The PDK used here is IHP SG13G2 with a modified .lib file: the timing, capacitance and power values were changed, while the .lef, .gds and wire RC files are unchanged. All results below are for the modified .lib, and differ from what the original PDK gives.

<file path="src/rtl/scan_chain_ctrl.sv">
// scan_chain_ctrl
// Posedge controller for a single chain of negedge-triggered scan flops.
// A run shifts PAT_IN into the chain MSB first, spends one cycle with SE low
// so the chain captures its functional D, unloads the response, and compares
// it against EXP_IN.
//
// Ports
//   CLK       clock (posedge only)
//   RST       synchronous active-high reset; aborts a run, chain untouched
//   START     begin a run; sampled only while idle
//   PAT_IN    pattern; bit i lands in chain flop i (flop 0 nearest SI)
//   EXP_IN    expected captured response
//   MASK_IN   compare mask, present only with SCAN_CHAIN_CTRL_MASK_EN
//   SO        Q of the last chain flop
//   SE, SI    scan enable / scan data into flop 0
//   BUSY      high while a run is in progress
//   DONE      one-cycle pulse; CAP_OUT and MISMATCH valid from here on
//   CAP_OUT   captured response; bit i comes from chain flop i
//   MISMATCH  compared bits of CAP_OUT differ from the latched EXP_IN
//
// Build option: define SCAN_CHAIN_CTRL_MASK_EN to add MASK_IN. Bits whose
// latched mask is 0 are excluded from MISMATCH; CAP_OUT still reports them.
//
// state     | meaning
// ----------+-----------------------------------------------------------
// S_IDLE    | waiting for START; SE low
// S_SHIFT   | CHAIN_LEN cycles driving pattern bits onto SI, SE high
// S_CAPTURE | one cycle with SE low; chain captures functional D
// S_UNLOAD  | CHAIN_LEN-1 cycles shifting the response out, SI held low
// S_DONE    | DONE pulse; results registered on entry

module scan_chain_ctrl #(
  parameter int CHAIN_LEN = 8
) (
  input  logic                 CLK,
  input  logic                 RST,
  input  logic                 START,
  input  logic [CHAIN_LEN-1:0] PAT_IN,
  input  logic [CHAIN_LEN-1:0] EXP_IN,
`ifdef SCAN_CHAIN_CTRL_MASK_EN
  input  logic [CHAIN_LEN-1:0] MASK_IN,
`endif
  input  logic                 SO,
  output logic                 SE,
  output logic                 SI,
  output logic                 BUSY,
  output logic                 DONE,
  output logic [CHAIN_LEN-1:0] CAP_OUT,
  output logic                 MISMATCH
);

  localparam int CW = $clog2(CHAIN_LEN) + 1;

  typedef enum logic [2:0] {
    S_IDLE,
    S_SHIFT,
    S_CAPTURE,
    S_UNLOAD,
    S_DONE
  } state_t;

  state_t               state;
  logic [CW-1:0]        cnt;
  logic [CHAIN_LEN-1:0] pat_sr;
  logic [CHAIN_LEN-1:0] exp_q;
  logic [CHAIN_LEN-1:0] mask_q;
  // Only the N-1 earlier samples are stored; the last one comes straight
  // from SO on the edge that enters S_DONE.
  logic [CHAIN_LEN-2:0] cap_sr;
  logic [CHAIN_LEN-1:0] cap_next;
  logic                 mis_next;

`ifndef SCAN_CHAIN_CTRL_MASK_EN
  assign mask_q = '1;
`endif

  // Sample k shifts in at the LSB, so sample 0 ends up in the MSB.
  assign cap_next = {cap_sr, SO};
  assign mis_next = |((cap_next ^ exp_q) & mask_q);

  always_ff @(posedge CLK) begin
    if (RST) begin
      state    <= S_IDLE;
      cnt      <= '0;
      pat_sr   <= '0;
      exp_q    <= '0;
      cap_sr   <= '0;
      SE       <= 1'b0;
      SI       <= 1'b0;
      BUSY     <= 1'b0;
      DONE     <= 1'b0;
      CAP_OUT  <= '0;
      MISMATCH <= 1'b0;
`ifdef SCAN_CHAIN_CTRL_MASK_EN
      mask_q   <= '1;
`endif
    end else begin
      case (state)
        S_IDLE: begin
          DONE <= 1'b0;
          if (START) begin
            state  <= S_SHIFT;
            SE     <= 1'b1;
            SI     <= PAT_IN[CHAIN_LEN-1];
            pat_sr <= {PAT_IN[CHAIN_LEN-2:0], 1'b0};
            exp_q  <= EXP_IN;
`ifdef SCAN_CHAIN_CTRL_MASK_EN
            mask_q <= MASK_IN;
`endif
            BUSY   <= 1'b1;
            cnt    <= CW'(CHAIN_LEN - 1);
          end
        end
        S_SHIFT: begin
          if (cnt == '0) begin
            state <= S_CAPTURE;
            SE    <= 1'b0;
            SI    <= 1'b0;
          end else begin
            cnt    <= cnt - CW'(1);
            SI     <= pat_sr[CHAIN_LEN-1];
            pat_sr <= {pat_sr[CHAIN_LEN-2:0], 1'b0};
          end
        end
        S_CAPTURE: begin
          cap_sr <= cap_next[CHAIN_LEN-2:0];
          state  <= S_UNLOAD;
          SE     <= 1'b1;
          cnt    <= CW'(CHAIN_LEN - 2);
        end
        S_UNLOAD: begin
          if (cnt == '0) begin
            state    <= S_DONE;
            SE       <= 1'b0;
            DONE     <= 1'b1;
            CAP_OUT  <= cap_next;
            MISMATCH <= mis_next;
          end else begin
            cap_sr <= cap_next[CHAIN_LEN-2:0];
            cnt    <= cnt - CW'(1);
          end
        end
        S_DONE: begin
          state <= S_IDLE;
          DONE  <= 1'b0;
          BUSY  <= 1'b0;
        end
        default: begin
          state <= S_IDLE;
          SE    <= 1'b0;
          SI    <= 1'b0;
          BUSY  <= 1'b0;
          DONE  <= 1'b0;
        end
      endcase
    end
  end

endmodule
</file>
<file path="config.mk">
export PLATFORM = ihp-sg13g2
export DESIGN_NAME = scan_chain_ctrl
export DESIGN_NICKNAME = d
export VERILOG_FILES = /design/src/rtl/scan_chain_ctrl.sv
export SDC_FILE = /design/constraint.sdc
export NUM_CORES = 1
export LEC_CHECK = 0
export BUFFER_PORTS_ARGS = -buffer_cell sg13g2_buf_4
export CAP_MARGIN = 40
export CORE_UTILIZATION = 45
export DETAILED_ROUTE_END_ITERATION = 16
export LIB_FILES = /design/modified/sg13g2_stdcell_typ_1p20V_25C.lib
export PLACE_DENSITY = 0.77
export SLEW_MARGIN = 5
export SYNTH_ARGS = -nofsm -noshare
export SYNTH_HDL_FRONTEND = slang
export SYNTH_SLANG_ARGS = --single-unit
</file>
<file path="constraint.sdc">
create_clock -name CLK -period 1.4 [get_ports CLK]
set_input_delay 0.14 -clock CLK [delete_from_list [all_inputs] [get_ports CLK]]
set_output_delay 0.14 -clock CLK [all_outputs]
set_load 0.01 [all_outputs]
</file>
<file path="ihp-sg13g2_excerpts/config.mk">
# Some lines of ihp-sg13g2/config.mk
# A value set with ?= is a default, which the design's own settings replace.
export DONT_USE_CELLS += \
sg13g2_lgcp_1 \
sg13g2_sighold \
sg13g2_slgcp_1 \
sg13g2_dfrbp_2
export CORE_MARGIN ?= 17.5
export PLACE_DENSITY ?= 0.65
export MIN_ROUTING_LAYER    ?= Metal2
export MAX_ROUTING_LAYER    ?= Metal5
</file>
<file path="ihp-sg13g2_excerpts/tech.lef">
# Some lines of ihp-sg13g2/lef/sg13g2_tech.lef
LAYER Metal1
  TYPE ROUTING ;
  DIRECTION HORIZONTAL ;
  PITCH 0.42 ;
  WIDTH 0.16 ;
END Metal1
LAYER Metal2
  TYPE ROUTING ;
  DIRECTION VERTICAL ;
  PITCH 0.48 ;
  WIDTH 0.20 ;
END Metal2
LAYER Metal3
  TYPE ROUTING ;
  DIRECTION HORIZONTAL ;
  PITCH 0.42 ;
  WIDTH 0.20 ;
END Metal3
LAYER Metal4
  TYPE ROUTING ;
  DIRECTION VERTICAL ;
  PITCH 0.48 ;
  WIDTH 0.20 ;
END Metal4
LAYER Metal5
  TYPE ROUTING ;
  DIRECTION HORIZONTAL ;
  PITCH 0.42 ;
  WIDTH 0.20 ;
END Metal5
# Some lines of ihp-sg13g2/lef/sg13g2_stdcell.lef
SITE CoreSite
  CLASS CORE ;
  SIZE 0.48 BY 3.78 ;
END CoreSite
</file>
<file path="ihp-sg13g2_excerpts/setRC.tcl">
# Some lines of ihp-sg13g2/setRC.tcl
# Resistance in kohm and capacitance in pF, per um of wire. Final timing uses extracted values instead.
set_layer_rc -layer Metal2 -resistance 2.53519E-03 -capacitance 1.69121E-04
set_layer_rc -layer Metal3 -resistance 1.54329E-03 -capacitance 1.82832E-04
set_layer_rc -layer Metal4 -resistance 6.31424E-04 -capacitance 1.66454E-04
set_layer_rc -layer Metal5 -resistance 6.84051E-04 -capacitance 8.57431E-05
set_wire_rc -signal -resistance 2.07259E-03 -capacitance 1.73072E-04
set_wire_rc -clock -resistance 2.48603E-03 -capacitance 1.44812E-04
</file>
<file path="ihp-sg13g2_excerpts/modified/cells.lib">
/* modified .lib: these are not the original PDK's values */
/* Excerpt of the modified library that the flow read. It holds, for a selection of cell families,
   the type with the most total area after synthesis of run 1. It also covers part of the worst
   setup path after layout of run 1. Some of that path's arcs have their delay table, with only the
   index points near the path's slews and loads. Where several tables fit an arc's edges, the
   slowest sets its delay; tables that set no delay on this path are left out. The other tables are
   samples, cut to their first index points. Everything else is left out. */
/* /design/modified/sg13g2_stdcell_typ_1p20V_25C.lib (modified) */
library (sg13g2_stdcell_typ_1p20V_25C) {
  delay_model : table_lookup;
  capacitive_load_unit (1,pf);
  leakage_power_unit : "1pW";
  time_unit : "1ns";
  voltage_unit : "1V";
  input_threshold_pct_fall : 50;
  input_threshold_pct_rise : 50;
  nom_voltage : 1.2;
  output_threshold_pct_fall : 50;
  output_threshold_pct_rise : 50;
  slew_lower_threshold_pct_fall : 20;
  slew_lower_threshold_pct_rise : 20;
  slew_upper_threshold_pct_fall : 80;
  slew_upper_threshold_pct_rise : 80;
  power_lut_template (POWER_7x7ds1) {
    variable_1 : input_transition_time;
    variable_2 : total_output_net_capacitance;
  }
  lu_table_template (TIMING_DELAY_7x7ds1) {
    variable_1 : input_net_transition;
    variable_2 : total_output_net_capacitance;
  }
  power_lut_template (passive_POWER_7x1ds1) {
    variable_1 : input_transition_time;
  }
  cell (sg13g2_a21oi_1) {
    area : 9.072;
    cell_leakage_power : 57.2385;
    pin (Y) {
      direction : "output";
      function : "!((A1*A2)+B1)";
      internal_power () {
        related_pin : "B1";
        rise_power (POWER_7x7ds1) {
          index_1 ("0.0186, 0.0966, 0.174");
          index_2 ("0.001, 0.0234");
          values ( \
            "0.00145515, 0.00174549", \
            "0.00141658, 0.00158401", \
            "0.00151651, 0.00153434" \
          );
        }
      }
    }
    pin (A1) {
      direction : "input";
      capacitance : 0.00295364;
      rise_capacitance : 0.0029262;
      fall_capacitance : 0.00298108;
    }
    pin (A2) {
      direction : "input";
      capacitance : 0.0029885;
      rise_capacitance : 0.0030339;
      fall_capacitance : 0.0029431;
    }
    pin (B1) {
      direction : "input";
      capacitance : 0.00282072;
      rise_capacitance : 0.00288982;
      fall_capacitance : 0.00275163;
    }
  }
  cell (sg13g2_a21oi_2) {
    area : 14.5152;
    pin (Y) {
      direction : "output";
      function : "!((A1*A2)+B1)";
      timing () {
        related_pin : "A2";
        timing_sense : negative_unate;
        timing_type : combinational;
        cell_fall (TIMING_DELAY_7x7ds1) {
          index_1 ("0.0186, 0.0966, 0.174");
          index_2 ("0.001, 0.0468");
          values ( \
            "0.0619022, 0.209646", \
            "0.104425, 0.266474", \
            "0.131688, 0.315522" \
          );
        }
      }
    }
    pin (A1) {
      direction : "input";
      capacitance : 0.00569678;
      rise_capacitance : 0.00564295;
      fall_capacitance : 0.0057506;
    }
    pin (A2) {
      direction : "input";
      capacitance : 0.00595867;
      rise_capacitance : 0.00604793;
      fall_capacitance : 0.00586942;
    }
    pin (B1) {
      direction : "input";
      capacitance : 0.00552731;
      rise_capacitance : 0.00566602;
      fall_capacitance : 0.00538859;
    }
  }
  cell (sg13g2_and3_1) {
    area : 12.7008;
    cell_leakage_power : 120.263;
    pin (X) {
      direction : "output";
      function : "(A*B*C)";
      timing () {
        related_pin : "A";
        timing_sense : positive_unate;
        timing_type : combinational;
        cell_rise (TIMING_DELAY_7x7ds1) {
          index_1 ("0.0186, 0.0966, 0.174");
          index_2 ("0.001, 0.0234, 0.039");
          values ( \
            "0.104284, 0.191989, 0.242986", \
            "0.141172, 0.229469, 0.2808", \
            "0.168025, 0.258102, 0.309459" \
          );
        }
      }
    }
    pin (A) {
      direction : "input";
      capacitance : 0.00233286;
      rise_capacitance : 0.00232631;
      fall_capacitance : 0.0023394;
    }
    pin (B) {
      direction : "input";
      capacitance : 0.00231326;
      rise_capacitance : 0.00235201;
      fall_capacitance : 0.00227451;
    }
    pin (C) {
      direction : "input";
      capacitance : 0.00232068;
      rise_capacitance : 0.00237048;
      fall_capacitance : 0.00227088;
    }
  }
  cell (sg13g2_buf_2) {
    area : 9.072;
    pin (X) {
      direction : "output";
      function : "A";
      timing () {
        related_pin : "A";
        timing_sense : positive_unate;
        timing_type : combinational;
        cell_rise (TIMING_DELAY_7x7ds1) {
          index_1 ("0.0186, 0.0966, 0.174");
          index_2 ("0.001, 0.0468");
          values ( \
            "0.0622358, 0.140084", \
            "0.103794, 0.182843", \
            "0.130684, 0.211376" \
          );
        }
      }
    }
    pin (A) {
      direction : "input";
      capacitance : 0.00193825;
      rise_capacitance : 0.00197062;
      fall_capacitance : 0.00190588;
    }
  }
  cell (sg13g2_buf_8) {
    area : 23.5872;
    cell_leakage_power : 318.637;
    pin (X) {
      direction : "output";
      function : "A";
    }
    pin (A) {
      direction : "input";
      capacitance : 0.00633868;
      rise_capacitance : 0.00644455;
      fall_capacitance : 0.00623281;
    }
  }
  cell (sg13g2_dfrbpq_1) {
    area : 48.9888;
    cell_leakage_power : 301.204;
    pin (Q) {
      direction : "output";
      function : "IQ";
      timing () {
        related_pin : "CLK";
        timing_sense : non_unate;
        timing_type : rising_edge;
        cell_fall (TIMING_DELAY_7x7ds1) {
          index_1 ("0.0186, 0.0966, 0.174");
          index_2 ("0.001, 0.0234, 0.039");
          values ( \
            "0.180513, 0.244668, 0.285165", \
            "0.224516, 0.288818, 0.329476", \
            "0.254097, 0.318365, 0.358978" \
          );
        }
      }
    }
    pin (CLK) {
      direction : "input";
      capacitance : 0.00202187;
      rise_capacitance : 0.00216763;
      fall_capacitance : 0.00185181;
      internal_power () {
        rise_power (passive_POWER_7x1ds1) {
          index_1 ("0.0186, 0.0966");
          values ( \
            "0.0104945, 0.0101275" \
          );
        }
      }
    }
    pin (D) {
      direction : "input";
      capacitance : 0.00103632;
      rise_capacitance : 0.00102896;
      fall_capacitance : 0.0010437;
    }
    pin (RESET_B) {
      direction : "input";
      capacitance : 0.00371326;
      rise_capacitance : 0.00372051;
      fall_capacitance : 0.00370722;
    }
    ff (IQ,IQN) {
      clear : "RESET_B'";
      clocked_on : "CLK";
      next_state : "D";
    }
  }
  cell (sg13g2_inv_1) {
    area : 5.4432;
    cell_leakage_power : 43.4722;
    pin (Y) {
      direction : "output";
      function : "!(A)";
      timing () {
        related_pin : "A";
        timing_sense : negative_unate;
        timing_type : combinational;
        cell_rise (TIMING_DELAY_7x7ds1) {
          index_1 ("0.0186, 0.0966, 0.174");
          index_2 ("0.001, 0.0234");
          values ( \
            "0.0201534, 0.083199", \
            "0.0390367, 0.124831", \
            "0.0484701, 0.157809" \
          );
        }
      }
    }
    pin (A) {
      direction : "input";
      capacitance : 0.00263805;
      rise_capacitance : 0.00268566;
      fall_capacitance : 0.00259045;
    }
  }
  cell (sg13g2_mux2_1) {
    area : 18.144;
    cell_leakage_power : 108.389;
    pin (X) {
      direction : "output";
      function : "(!S*A0)+(S*A1)";
      timing () {
        related_pin : "S";
        timing_sense : negative_unate;
        timing_type : combinational;
        when : "(A0 * !A1)";
        cell_fall (TIMING_DELAY_7x7ds1) {
          index_1 ("0.0186, 0.0966, 0.174");
          index_2 ("0.001, 0.0234, 0.039");
          values ( \
            "0.164942, 0.243574, 0.286565", \
            "0.20467, 0.283216, 0.326353", \
            "0.229987, 0.308392, 0.351706" \
          );
        }
      }
    }
    pin (A0) {
      direction : "input";
      capacitance : 0.00191858;
      rise_capacitance : 0.00194788;
      fall_capacitance : 0.00188928;
    }
    pin (A1) {
      direction : "input";
      capacitance : 0.00199038;
      rise_capacitance : 0.00201956;
      fall_capacitance : 0.0019612;
    }
    pin (S) {
      direction : "input";
      capacitance : 0.00348471;
      rise_capacitance : 0.00351665;
      fall_capacitance : 0.00345278;
    }
  }
  cell (sg13g2_nand2_1) {
    area : 7.2576;
    cell_leakage_power : 48.7474;
    pin (Y) {
      direction : "output";
      function : "!(A*B)";
      internal_power () {
        related_pin : "B";
        rise_power (POWER_7x7ds1) {
          index_1 ("0.0186, 0.0966");
          index_2 ("0.001, 0.0234");
          values ( \
            "0.00151534, 0.00162995", \
            "0.00139683, 0.0015242" \
          );
        }
      }
    }
    pin (A) {
      direction : "input";
      capacitance : 0.00210673;
      rise_capacitance : 0.00213718;
      fall_capacitance : 0.00207628;
    }
    pin (B) {
      direction : "input";
      capacitance : 0.00217403;
      rise_capacitance : 0.0022601;
      fall_capacitance : 0.00208795;
    }
  }
  cell (sg13g2_nand3_1) {
    area : 9.072;
    pin (Y) {
      direction : "output";
      function : "!(A*B*C)";
      timing () {
        related_pin : "C";
        timing_sense : negative_unate;
        timing_type : combinational;
        cell_rise (TIMING_DELAY_7x7ds1) {
          index_1 ("0.0186, 0.0966, 0.174, 0.3294");
          index_2 ("0.001, 0.0234, 0.039");
          values ( \
            "0.0367223, 0.112196, 0.163146", \
            "0.0722517, 0.163323, 0.215333", \
            "0.0927572, 0.204982, 0.262087", \
            "0.120108, 0.270966, 0.341378" \
          );
        }
      }
    }
    pin (A) {
      direction : "input";
      capacitance : 0.00210223;
      rise_capacitance : 0.00212849;
      fall_capacitance : 0.00207597;
    }
    pin (B) {
      direction : "input";
      capacitance : 0.00219693;
      rise_capacitance : 0.00227388;
      fall_capacitance : 0.00211997;
    }
    pin (C) {
      direction : "input";
      capacitance : 0.00217479;
      rise_capacitance : 0.00226318;
      fall_capacitance : 0.00208641;
    }
  }
  cell (sg13g2_nor2b_1) {
    area : 9.072;
    cell_leakage_power : 69.0367;
    pin (Y) {
      direction : "output";
      function : "!(A+!B_N)";
    }
    pin (A) {
      direction : "input";
      capacitance : 0.00280654;
      rise_capacitance : 0.00287748;
      fall_capacitance : 0.0027356;
    }
    pin (B_N) {
      direction : "input";
      capacitance : 0.00217529;
      rise_capacitance : 0.00220428;
      fall_capacitance : 0.00214631;
    }
  }
  cell (sg13g2_nor4_2) {
    area : 21.7728;
    pin (Y) {
      direction : "output";
      function : "!(A+B+C+D)";
      timing () {
        related_pin : "A";
        timing_sense : negative_unate;
        timing_type : combinational;
        cell_rise (TIMING_DELAY_7x7ds1) {
          index_1 ("0.0186, 0.0966, 0.174");
          index_2 ("0.001, 0.0468");
          values ( \
            "0.113428, 0.393836", \
            "0.139393, 0.420362", \
            "0.15638, 0.440287" \
          );
        }
      }
    }
    pin (A) {
      direction : "input";
      capacitance : 0.00552852;
      rise_capacitance : 0.00546466;
      fall_capacitance : 0.00559238;
    }
    pin (B) {
      direction : "input";
      capacitance : 0.00548847;
      rise_capacitance : 0.00547182;
      fall_capacitance : 0.00550512;
    }
    pin (C) {
      direction : "input";
      capacitance : 0.00544518;
      rise_capacitance : 0.00547214;
      fall_capacitance : 0.00541821;
    }
    pin (D) {
      direction : "input";
      capacitance : 0.00531261;
      rise_capacitance : 0.00548993;
      fall_capacitance : 0.00513529;
    }
  }
  cell (sg13g2_o21ai_1) {
    area : 9.072;
    cell_leakage_power : 63.32;
    pin (Y) {
      direction : "output";
      function : "!((A1+A2)*B1)";
      timing () {
        related_pin : "A1";
        timing_sense : negative_unate;
        timing_type : combinational;
        cell_rise (TIMING_DELAY_7x7ds1) {
          index_1 ("0.0186, 0.0966");
          index_2 ("0.001, 0.0234");
          values ( \
            "0.0608258, 0.203501", \
            "0.086767, 0.232989" \
          );
        }
      }
    }
    pin (A1) {
      direction : "input";
      capacitance : 0.00222522;
      rise_capacitance : 0.00228636;
      fall_capacitance : 0.00216409;
    }
    pin (A2) {
      direction : "input";
      capacitance : 0.0022048;
      rise_capacitance : 0.00232818;
      fall_capacitance : 0.00208142;
    }
    pin (B1) {
      direction : "input";
      capacitance : 0.00211836;
      rise_capacitance : 0.00217775;
      fall_capacitance : 0.00205896;
    }
  }
  cell (sg13g2_or2_1) {
    area : 9.072;
    cell_leakage_power : 87.3202;
    pin (X) {
      direction : "output";
      function : "(A+B)";
      timing () {
        related_pin : "A";
        timing_sense : positive_unate;
        timing_type : combinational;
        cell_rise (TIMING_DELAY_7x7ds1) {
          index_1 ("0.0186, 0.0966");
          index_2 ("0.001, 0.0234");
          values ( \
            "0.055803, 0.121118", \
            "0.0925951, 0.158428" \
          );
        }
      }
    }
    pin (A) {
      direction : "input";
      capacitance : 0.00165406;
      rise_capacitance : 0.00164773;
      fall_capacitance : 0.00166039;
    }
    pin (B) {
      direction : "input";
      capacitance : 0.00153907;
      rise_capacitance : 0.0015738;
      fall_capacitance : 0.00150433;
    }
  }
  cell (sg13g2_tiehi) {
    area : 7.2576;
    cell_leakage_power : 33.0977;
    pin (L_HI) {
      direction : "output";
      function : "1";
    }
  }
  cell (sg13g2_xnor2_1) {
    area : 14.5152;
    cell_leakage_power : 89.5928;
    pin (Y) {
      direction : "output";
      function : "!(A^B)";
      timing () {
        related_pin : "A";
        timing_sense : non_unate;
        timing_type : combinational;
        cell_rise (TIMING_DELAY_7x7ds1) {
          index_1 ("0.0186, 0.0966");
          index_2 ("0.001, 0.0234, 0.039");
          values ( \
            "0.0505884, 0.173366, 0.257003", \
            "0.0762022, 0.203282, 0.287257" \
          );
        }
      }
    }
    pin (A) {
      direction : "input";
      capacitance : 0.00416012;
      rise_capacitance : 0.00418469;
      fall_capacitance : 0.00413556;
    }
    pin (B) {
      direction : "input";
      capacitance : 0.00376535;
      rise_capacitance : 0.00378111;
      fall_capacitance : 0.00374959;
    }
  }
}
</file>
The following results are with the modified .lib, not the original.
## Word level (Yosys, flattened, before mapping)

Cells that the tools add are included.

- Register bits: 43
- Input port bits: 20
- Output and inout port bits: 13

- Add/subtract/negate cells: 1
- Eq/ne operators: 11
- Multiplexer cells: 21
- Bitwise gates (word level): 5
- Reduce and logical (&&, ||, !) cells: 20

Operators with widths:

| operator | number |
|---|---|
| 8-bit 2-to-1 mux | 2 |
| 8-bit one-hot mux with 2 select lines | 1 |
| 7-bit one-hot mux with 2 select lines | 1 |
| 2-bit inequality test, second input constant | 6 |
| 3-bit one-hot mux with 4 select lines | 1 |
| 4-bit one-hot mux with 3 select lines | 1 |
| 2-bit AND reduction | 6 |
| 3-bit AND reduction | 4 |
| 3-bit 2-to-1 mux | 3 |
| 4-bit 2-to-1 mux | 2 |
| 8-bit OR reduction | 1 |
| 8-bit bitwise XOR | 1 |
| 7-bit 2-to-1 mux | 1 |
| 3-bit by 2-bit == test with 1-bit output, second input constant | 2 |
| 3-bit OR reduction | 2 |
| 1-bit 2-to-1 mux | 5 |
| 4-bit zero test | 1 |
| 1-bit NOT | 4 |
| 1-bit one-hot mux with 2 select lines | 2 |
| 1-bit one-hot mux with 4 select lines | 1 |
| 2-bit nonzero test | 2 |
| 2-bit OR reduction | 2 |
| 4-bit by 1-bit subtractor with 4-bit output, second input constant | 1 |
| 3-bit by 1-bit == test with 1-bit output, second input constant | 1 |
| 5 further kinds | 5 |

## Logic depth before layout (Yosys ltp)

Gate-level depths: netlist of run 1.

- Depth in word-level cells: 4
- Mapped depth: 7

## Worst setup path after synthesis of run 1

Ideal clock, no wire load.

- Kind: register to register
- From: register cnt[0]
- To: register pat_sr[3]
- Data arrival time: 1131 ps
- Required time: 1255 ps
- Path slack: 124 ps
- Cell stages (with the launch flop): 7
- Period minus slack after synthesis: 1276 ps
- Path through: dfrbpq_1 > buf_8 > nor4_2 > a21oi_2 > nand3_1 > buf_4 > mux2_1

- Longest elaborated chain between the ends: 3

RTL lines:

| item | RTL line | RTL |
|---|---|---|
| from (decl) | 63 | `logic [CW-1:0] cnt;` |
| from (signal assigned) | 111 | `cnt <= CW'(CHAIN_LEN - 1);` |
| from (signal assigned) | 120 | `cnt <= cnt - CW'(1);` |
| from (signal assigned) | 129 | `cnt <= CW'(CHAIN_LEN - 2);` |
| 4-bit zero test | 115 | `if (cnt == '0) begin` |
| 2-bit inequality test (no source line) | - |  |
| 3-bit AND reduction (no source line) | - |  |
| to (signal assigned) | 105 | `pat_sr <= {PAT_IN[CHAIN_LEN-2:0], 1'b0};` |
| to (signal assigned) | 122 | `pat_sr <= {pat_sr[CHAIN_LEN-2:0], 1'b0};` |
| to (decl) | 64 | `logic [CHAIN_LEN-1:0] pat_sr;` |

Every way passes these cells.
A chain may end at the register's enable or synchronous reset.

## Final worst setup path of run 1

- From: register cnt[1]
- To: register pat_sr[6]

Same word-level chain as after synthesis.

## Use of the excerpt's cells after synthesis of run 1

Instances and area:

| cell | number | total area (um^2) |
|---|---|---|
| dfrbpq_1 | 42 | 2057.5 |
| nand2_1 | 42 | 304.8 |
| a21oi_1 | 31 | 281.2 |
| xnor2_1 | 9 | 130.6 |
| mux2_1 | 7 | 127.0 |
| o21ai_1 | 13 | 117.9 |
| buf_8 | 4 | 94.3 |
| nor2b_1 | 10 | 90.7 |
| nand3_1 | 9 | 81.6 |
| a21oi_2 | 5 | 72.6 |
| inv_1 | 7 | 38.1 |
| and3_1 | 2 | 25.4 |
| nor4_2 | 1 | 21.8 |
| buf_2 | 1 | 9.1 |
| or2_1 | 1 | 9.1 |
| tiehi | 1 | 7.3 |
| other types (11) | 53 | 498.9 |
| all cells | 238 | 3968.1 |

## Slew, load and delay along the final worst setup path of run 1

Loads are pin plus wire capacitance. Wire resistance can move a delay away from a plain table lookup.

- Kind: register to register
- Clock arrival at the launching flip-flop: 0.2383 ns

Arc by arc:

| cell | pins | edges | wire delay to the input (ns) | input slew (ns) | output load (pF) | arc delay (ns) | arrival at the output (ns) |
|---|---|---|---|---|---|---|---|
| dfrbpq_1 | CLK->Q | rise->fall | 0.0000 | 0.0435 | 0.0146 | 0.2333 | 0.4716 |
| nor4_2 | A->Y | fall->rise | 0.0002 | 0.0618 | 0.0148 | 0.2122 | 0.6839 |
| buf_1 | A->X | rise->rise | 0.0001 | 0.1836 | 0.0104 | 0.1484 | 0.8325 |
| a21oi_2 | A2->Y | rise->fall | 0.0002 | 0.0610 | 0.0101 | 0.1157 | 0.9484 |
| nand3_1 | C->Y | fall->rise | 0.0000 | 0.0993 | 0.0074 | 0.0994 | 1.0478 |
| buf_2 | A->X | rise->rise | 0.0001 | 0.0729 | 0.0232 | 0.1290 | 1.1769 |
| mux2_1 | S->X | rise->fall | 0.0002 | 0.0644 | 0.0045 | 0.2005 | 1.3776 |

- Data arrival time: 1.3777 ns
- Required time: 1.5035 ns
- Path slack: 0.1259 ns

The following results are with the modified .lib, not the original.
==> flow_metrics.tcl, run 1 <==
set metrics [dict create \
    grt_use_metal4 0.00115 \
    drc 0 \
    slew_violations 0 \
    grtUsageTotal 0.0577 \
    yosys_warnings 1 \
    wl_metal3_mm 2.95 \
    dr.first_iter.drc_count 83 \
    synth_area_per_cell_um2 16.7 \
    fin_skew_ns 0.00391 \
    h-tree-depth 3 \
    crit_arrival_ns 1.38 \
    slew_headroom 0.917 \
    holdWs_ns 0.113 \
    antenna_found_initial 0 \
    start_kind "register" \
    critPathTopFamily "simple AND/OR/NAND/NOR gates" \
    comb_power_share 0.135 \
    wirelength_mm 6.50 \
    grt_overflow_total 0 \
    fmax_mhz 785 \
    syn-instance-count 238 \
    synth_top_flop_cell "dfrbpq_1" \
    crit_buf_inv 2 \
    ff2ff_path_depth 6 \
    ys_ff_latch 42 \
    mostFrequentLayoutCells "dfrbpq_1 (42), tiehi (42), nand2_1 (42), buf_4 (41), a21oi_1 (31)" \
    rsz0062_at_grt "no" \
    r2r_end "pat_sr[6]" \
    switchingPower_uw 444 \
    grtUsagemetal3 0.0986 \
    cp_slowest_cell "dfrbpq_1" \
    p_sw_frac 0.174 \
    gr-usage-metal2 0.135 \
    power.density_nw_per_um2 518 \
    ff2ff_setup_slack_ns 0.13 \
    end_kind "register" \
    peakVddDrop_mv 4.02 \
    critPathMaxFanout 4 \
    firstDrtPassIters 4 \
    gp_congestion 0.473 \
    drv_fanout 0 \
    slowest_delay_ns 0.23 \
    p_clk_frac 0.207 \
    hold_viol 0 \
    metal2_length_mm 3.41 \
    crit_type "register to register" \
    min_to "exp_q[1]" \
    hp-start "EXP_IN[1]" \
    status "finished, final reports clean" \
    vias 1772 \
    timing.rr.start "cnt[1]" \
    holdPathStages 3 \
    mappedNetlistArea_um2 3970 \
    dieArea_um2 16600 \
    setup_viol 0 \
    seq_power_share 0.658 \
    finalPower_mw 2.55 \
    core_um2 8490 \
    hpwlAfterDp_mm 4.98 \
    start_util 0.467 \
    clock-sinks 42 \
    cp.required_ns 1.50 \
    yosysUniqueCellTypes 27 \
    ant_nets 0 \
    port_buffers 32 \
    final_nets 354 \
    clk_pin_slew_ns 0.05 \
    wl_per_cell_um 19.2 \
    placed_area_um2 4690 \
    synth.yosys.seq_area_share 0.519 \
    worstMarginPinSlew_ns 0.208 \
    syn2layout_area_growth_pct 24.1 \
    p_int_mw 2.11 \
    path_cells "nor4_2 -> buf_1 -> a21oi_2 -> nand3_1 -> buf_2 -> mux2_1" \
    p_leak_nw 137 \
    rows 24 \
    cts-root-buf "buf_4" \
    viasPerCell 5.24 \
    grt_busiest_layer "Metal2" \
    finalCritPeriodShare 0.910 \
    antenna_cells 0 \
    tns_ns 0 \
    io_pins 33 \
    grt_pass1_wl_mm 10.3 \
    route.metal4.wl_um 149 \
    grt_max_degree 9 \
    clockBufferDepth 2 \
    min_path_type "input port to register" \
    stdcell_area_um2 4920 \
    drive_above_1_share 0.163 \
    cts_resized 0 \
    die_x_um 129 \
    fin_crit_ns 1.27 \
    taps 0 \
    fp.dieH_um 129 \
    clock_latency_ns 0.24 \
    first_global_vias 1813 \
    drv_cap 0 \
    cts_tree "done" \
    cts_made_buffers 9 \
    fin_util 0.580 \
]
==> area by class of cell <==
type / instances / area (µm²)
fill: 477 / 3570
timing repair buffer: 63 / 693
clock buffer: 15 / 185
multi-input combinational: 169 / 1650
sequential: 42 / 2060
tie: 42 / 305
inverter: 7 / 38.1
==> routing by layer <==
| metal | up-vias | part of all wire |
|---|---|---|
| Metal1 | 987 | - |
| Metal2 | 746 | 0.52 |
| Metal4 | 0 | 0.023 |
| Metal3 | 39 | 0.45 |
| Metal5 | - | 0 |
==> stage by stage <==
step	instances	setup WS, ns
2_1_floorplan	279	0.124
3_3_place_gp	317	0.136
3_5_place_dp	317	0.0722
4_1_cts	332	0.0456
5_1_grt	338	0.00699
6_report	338	0.126
==> worst max-delay path by stage <==
stage / from / to / slack, ns / depth (start not counted)
after floorplan: cnt[0] / pat_sr[3] / 0.12 / 6
after global placement: cnt[3] / pat_sr[5] / 0.14 / 4
after detailed placement: cnt[3] / pat_sr[4] / 0.07 / 4
after CTS: cnt[3] / pat_sr[6] / 0.05 / 4
after global routing: cnt[1] / CAP_OUT[4] / 0.007 / 6
final: cnt[1] / pat_sr[6] / 0.13 / 6
==> synthesized netlist by cell type, types with 2 or more instances <==
| library cell | n | area share |
|---|---|---|
| dfrbpq_1 | 42 | 0.52 |
| nand2_1 | 42 | 0.077 |
| a21oi_1 | 31 | 0.071 |
| o21ai_1 | 13 | 0.030 |
| buf_1 | 12 | 0.022 |
| nand2b_1 | 12 | 0.027 |
| nor2b_1 | 10 | 0.023 |
| nand3_1 | 9 | 0.021 |
| xnor2_1 | 9 | 0.033 |
| nor3_1 | 8 | 0.018 |
| inv_1 | 7 | 0.0096 |
| mux2_1 | 7 | 0.032 |
| nor2_1 | 7 | 0.013 |
| a21oi_2 | 5 | 0.018 |
| a221oi_1 | 4 | 0.015 |
| buf_8 | 4 | 0.024 |
| a21o_1 | 3 | 0.0096 |
| and3_1 | 2 | 0.0064 |
| buf_4 | 2 | 0.0073 |
| nand4_1 | 2 | 0.0055 |
==> flip-flops by register name (all words and copies together) (netlist names) <==
signal / flops
CAP_OUT: 8
exp_q: 8
cap_sr: 7
pat_sr: 7
cnt: 4
state: 3
BUSY: 1
DONE: 1
MISMATCH: 1
SE: 1
SI: 1
==> cell families (layout without fill, tap and decap cells) <==
| kind of cell | after synthesis | after routing | synth area share |
|---|---|---|---|
| AO/OA/AOI/OAI | 57 | 57 | 0.146 |
| XOR/XNOR | 9 | 9 | 0.0329 |
| AND/OR/NAND/NOR | 96 | 96 | 0.204 |
| multiplexers | 7 | 7 | 0.0320 |
| buffers and inverters | 26 | 85 | 0.0649 |
| flip-flops | 42 | 42 | 0.519 |
| other | 1 | 42 | 0.00183 |
==> what timing repair did <==
| item | in CTS | in global routing |
|---|---|---|
| setup buffers | 0 | 6 |
| endpoints found under the setup margin | 0 | 14 |
| hold buffers | 0 | 0 |
| hold endpoints to repair | 0 | 0 |
==> power groups by stage <==
stage	Sequential [mW]	Clock, mW	Combinational (mW)
floorplan	1.69	0	0.249
global route	1.68	0.595	0.385
finish	1.68	0.528	0.344
detailed placement	1.70	0	0.320
CTS	1.68	0.546	0.323
global placement	1.70	0	0.314
==> tightest hold or removal path: stages <==
cell,delay (ns)
buf_4,0.06
nand2_1,0.04
a21oi_1,0.07
Power figures use the tool's default switching activity.
==> inputs of run 2 (changes only) <==
--- a/config.mk
+++ b/config.mk
@@ -11,6 +11,8 @@
 export DETAILED_ROUTE_END_ITERATION = 16
 export LIB_FILES = /design/modified/sg13g2_stdcell_typ_1p20V_25C.lib
 export PLACE_DENSITY = 0.77
+export RECOVER_POWER = 25
+export SKIP_CTS_REPAIR_TIMING = 1
 export SLEW_MARGIN = 5
 export SYNTH_ARGS = -nofsm -noshare
 export SYNTH_HDL_FRONTEND = slang
The following results are with the modified .lib, not the original.
==> flow_metrics.tcl, run 2 (same netlist as run 1, synthesis figures left out) <==
set metrics [dict create \
    status "finished, final reports clean" \
    p_int_mw 2.10 \
    rows 24 \
    p_sw_frac 0.174 \
    antenna_found_initial 0 \
    end_kind "register" \
    clk_pin_slew_ns 0.05 \
    drc 0 \
    dieArea_um2 16600 \
    die_x_um 129 \
    vias 1787 \
    critPathMaxFanout 4 \
    ant_nets 0 \
    ff2ff_setup_slack_ns 0.14 \
    hpwlAfterDp_mm 4.98 \
    firstDrtPassIters 4 \
    place_ws_ns 0.0722 \
    route.metal4.wl_um 165 \
    p_clk_frac 0.207 \
    seq_power_share 0.659 \
    p_leak_nw 137 \
    slew_violations 0 \
    fin_skew_ns 0.00387 \
    mostFrequentLayoutCells "dfrbpq_1 (42), tiehi (42), nand2_1 (42), buf_1 (34), a21oi_1 (31)" \
    core_um2 8490 \
    min_path_type "input port to register" \
    clockBufferDepth 2 \
    comb_power_share 0.134 \
    io_pins 33 \
    metal2_length_mm 3.38 \
    worstMarginPinSlew_ns 0.213 \
    slew_headroom 0.915 \
    dr.max_layer_used "Metal5" \
    taps 0 \
    crit_type "register to register" \
    gp_congestion 0.473 \
    cp.required_ns 1.50 \
    switchingPower_uw 443 \
    tns_ns 0 \
    holdWs_ns 0.113 \
    hp-start "EXP_IN[1]" \
    n_fill_cell 480 \
    cts-root-buf "buf_4" \
    setup_viol 0 \
    power.density_nw_per_um2 521 \
    hold_viol 0 \
    final.setup.worst_slack_ns 0.135 \
    drv_fanout 0 \
    grt_overflow_total 0 \
    grt_pass1_wl_mm 10.3 \
    grtUsageTotal 0.0577 \
    clock-sinks 42 \
    timing.rr.start "cnt[1]" \
    cp-startpoint "cnt[1]" \
    reg_top3 "CAP_OUT (8), exp_q (8)" \
    fin_crit_ns 1.26 \
    dr.first_iter.drc_count 75 \
    first_global_vias 1813 \
    wl_metal3_mm 2.94 \
    fmax_mhz 791 \
    wl_per_cell_um 19.2 \
    port_buffers 32 \
    cts_tree "done" \
    clock_latency_ns 0.24 \
    syn2layout_area_growth_pct 23.2 \
    wirelength_mm 6.50 \
    start_kind "register" \
    fp.dieH_um 129 \
    finalPower_mw 2.55 \
    drv_cap 0 \
    h-tree-depth 3 \
    cts_made_buffers 9 \
    drive_above_1_share 0.124 \
    fin_util 0.576 \
    viasPerCell 5.29 \
    finalCritPeriodShare 0.903 \
    start_util 0.467 \
    rsz0062_at_grt "no" \
    grt_max_degree 9 \
    final_nets 354 \
    crit_arrival_ns 1.37 \
    peakVddDrop_mv 4.92 \
    antenna_cells 0 \
]
## run 2: cell count changes in the layout (fill, tap and decap cells not counted)
| cell | delta |
|---|---|
| dlygate4sd2_1 | +8 |
| buf_4 | -13 |
| buf_1 | +5 |
## run 2: final timing paths
kind	endpoint	cells past startpoint
min reg2reg	cnt[3]	2
max	pat_sr[6]	6
max reg2reg	pat_sr[6]	6
min	exp_q[1]	3
## run 2: layout make-up
class,instances,area (µm²),share of cell area
multi-input combinational,169,1650,0.337
clock buffer,15,185,0.0379
tie,42,305,0.0624
timing repair buffer,63,657,0.134
sequential,42,2060,0.421
inverter,7,38.1,0.00780
## run 2: stage by stage
stage	area, µm²	instances
after floorplan	4270	279
after global placement	4690	317
after detailed placement	4690	317
after CTS	4880	332
after global routing	4890	338
final	4890	338
## run 2: metal layers
metal   global-route usage  up-vias
Metal1                   -      987
Metal2               0.135      755
Metal3              0.0986       43
Metal4             0.00115        2
Metal5                   0        -
## run 2: power by group through the flow
stage	Sequential (mW)	Combinational, mW	Clock [mW]
2_1_floorplan	1.69	0.249	0
5_1_grt	1.68	0.381	0.595
3_5_place_dp	1.70	0.320	0
4_1_cts	1.68	0.323	0.546
6_report	1.68	0.340	0.528
3_3_place_gp	1.70	0.314	0
## run 2: worst max-delay path: stages (launching register included)
cell and delay (ns):
dfrbpq_1 0.23, nor4_2 0.21, buf_1 0.15, a21oi_2 0.12, nand3_1 0.10, buf_2 0.13
mux2_1 0.20
==> inputs of run 3 (changes only) <==
--- a/config.mk
+++ b/config.mk
@@ -10,7 +10,7 @@
 export CORE_UTILIZATION = 45
 export DETAILED_ROUTE_END_ITERATION = 16
 export LIB_FILES = /design/modified/sg13g2_stdcell_typ_1p20V_25C.lib
-export PLACE_DENSITY = 0.77
+export PLACE_DENSITY_LB_ADDON = 0.2
 export RECOVER_POWER = 25
 export SKIP_CTS_REPAIR_TIMING = 1
 export SLEW_MARGIN = 5
The following results are with the modified .lib, not the original.
==> flow_metrics.tcl, run 3 (same netlist as run 1, synthesis figures left out) <==
set metrics [dict create \
    status "finished, final reports clean" \
    start_util 0.467 \
    grt_overflow_total 0 \
    fin_crit_ns 1.23 \
    multi_input_area_um2 1650 \
    gp_congestion 0.475 \
    rsz0062_at_grt "no" \
    drv_fanout 0 \
    grtUsageTotal 0.0596 \
    cts_made_buffers 9 \
    wirelength_mm 6.65 \
    slew_headroom 0.923 \
    fmax_mhz 811 \
    layout.cells.non_filler 340 \
    reg_top3 "CAP_OUT (8), exp_q (8)" \
    setup_viol 0 \
    comb_power_share 0.134 \
    drive_above_1_share 0.129 \
    slew_violations 0 \
    dr.first_iter.drc_count 107 \
    grt_max_degree 9 \
    io_pins 33 \
    rows 24 \
    wl_per_cell_um 19.6 \
    first_global_vias 1860 \
    clk_pin_slew_ns 0.05 \
    viasPerCell 5.27 \
    ff2ff_setup_slack_ns 0.17 \
    min_to "exp_q[7]" \
    switchingPower_uw 438 \
    tns_ns 0 \
    p_sw_frac 0.172 \
    crit_type "register to register" \
    mostFrequentLayoutCells "dfrbpq_1 (42), tiehi (42), nand2_1 (42), buf_1 (37), a21oi_1 (31)" \
    final_nets 356 \
    cts_tree "done" \
    peakVddDrop_mv 6.47 \
    fin_skew_ns 0.00417 \
    cts-root-buf "buf_4" \
    taps 0 \
    hold_viol 0 \
    seq_power_share 0.660 \
    worstMarginPinSlew_ns 0.193 \
    min_path_type "input port to register" \
    vias 1792 \
    antenna_cells 0 \
    drc 0 \
    antenna_found_initial 0 \
    syn2layout_area_growth_pct 23.1 \
    grt_pass1_wl_mm 10.8 \
    firstDrtPassIters 4 \
    placed_cells 322 \
    crit_arrival_ns 1.34 \
    timing.rr.start "cnt[3]" \
    p_clk_frac 0.205 \
    p_int_mw 2.10 \
    r2r_end "pat_sr[3]" \
    hp-start "EXP_IN[7]" \
    seq_area_um2 2060 \
    dieArea_um2 16600 \
    finalCritPeriodShare 0.880 \
    clockBufferDepth 2 \
    port_buffers 32 \
    h-tree-depth 3 \
    die_x_um 129 \
    holdPathStages 3 \
    p_leak_nw 137 \
    core_um2 8490 \
    clock_latency_ns 0.24 \
    n_fill_cell 475 \
    clock-sinks 42 \
    end_kind "register" \
    ant_nets 0 \
    start_kind "register" \
    fp.dieH_um 129 \
    hpwlAfterDp_mm 5.09 \
    critPathMaxFanout 7 \
    power.density_nw_per_um2 520 \
    ff2ff_path_depth 6 \
    drv_cap 0 \
    cp.required_ns 1.51 \
]
-- run 3: worst max path at each step --
stage                     startpoint        end  slack (ns)
after CTS                     cnt[3]  pat_sr[5]        0.05
after floorplan               cnt[0]  pat_sr[3]        0.12
after global routing        state[2]   exp_q[2]        0.07
after detailed placement      cnt[3]  pat_sr[5]        0.06
after global placement        cnt[3]  pat_sr[5]        0.08
final                         cnt[3]  pat_sr[3]        0.17
-- run 3: final cells by class --
cell class / count / area share
sequential: 42 / 0.421
multi-input combinational: 169 / 0.337
timing repair buffer: 65 / 0.134
tie: 42 / 0.0624
clock buffer: 15 / 0.0379
inverter: 7 / 0.00780
-- run 3: power by group through the flow --
stage,Combinational (mW),Clock (mW),Sequential [mW]
after floorplan,0.249,0,1.69
after global routing,0.385,0.594,1.68
after detailed placement,0.334,0,1.70
after global placement,0.328,0,1.69
final,0.341,0.521,1.68
after CTS,0.336,0.545,1.68
-- run 3: worst max-delay path, stage by stage, from the launching register on --
cell and delay, ns:
dfrbpq_1 0.23, nor4_2 0.15, buf_2 0.15, a21oi_2 0.12
nand3_1 0.08, buf_2 0.15, mux2_1 0.21
-- run 3: metal layers --
layer   global-route usage  part of all wire  routed length, µm
Metal2               0.140              0.53               3500
Metal3               0.102              0.47               3100
Metal4                   0            0.0069                 46
Metal5                   0                 0                  0
-- run 3: metrics by stage --
step / power (mW) / area (µm²) / utilization / hold WS [ns] / setup slack, ns
floorplan: 1.94 / 4270 / - / 0.282 / 0.124
global placement: 2.02 / 4730 / 0.557 / 0.339 / 0.0777
detailed placement: 2.03 / 4730 / 0.557 / 0.340 / 0.0600
CTS: 2.56 / 4920 / 0.579 / 0.0968 / 0.0478
global route: 2.66 / 4880 / 0.575 / 0.0780 / 0.0682
finish: 2.54 / 4880 / 0.575 / 0.108 / 0.167
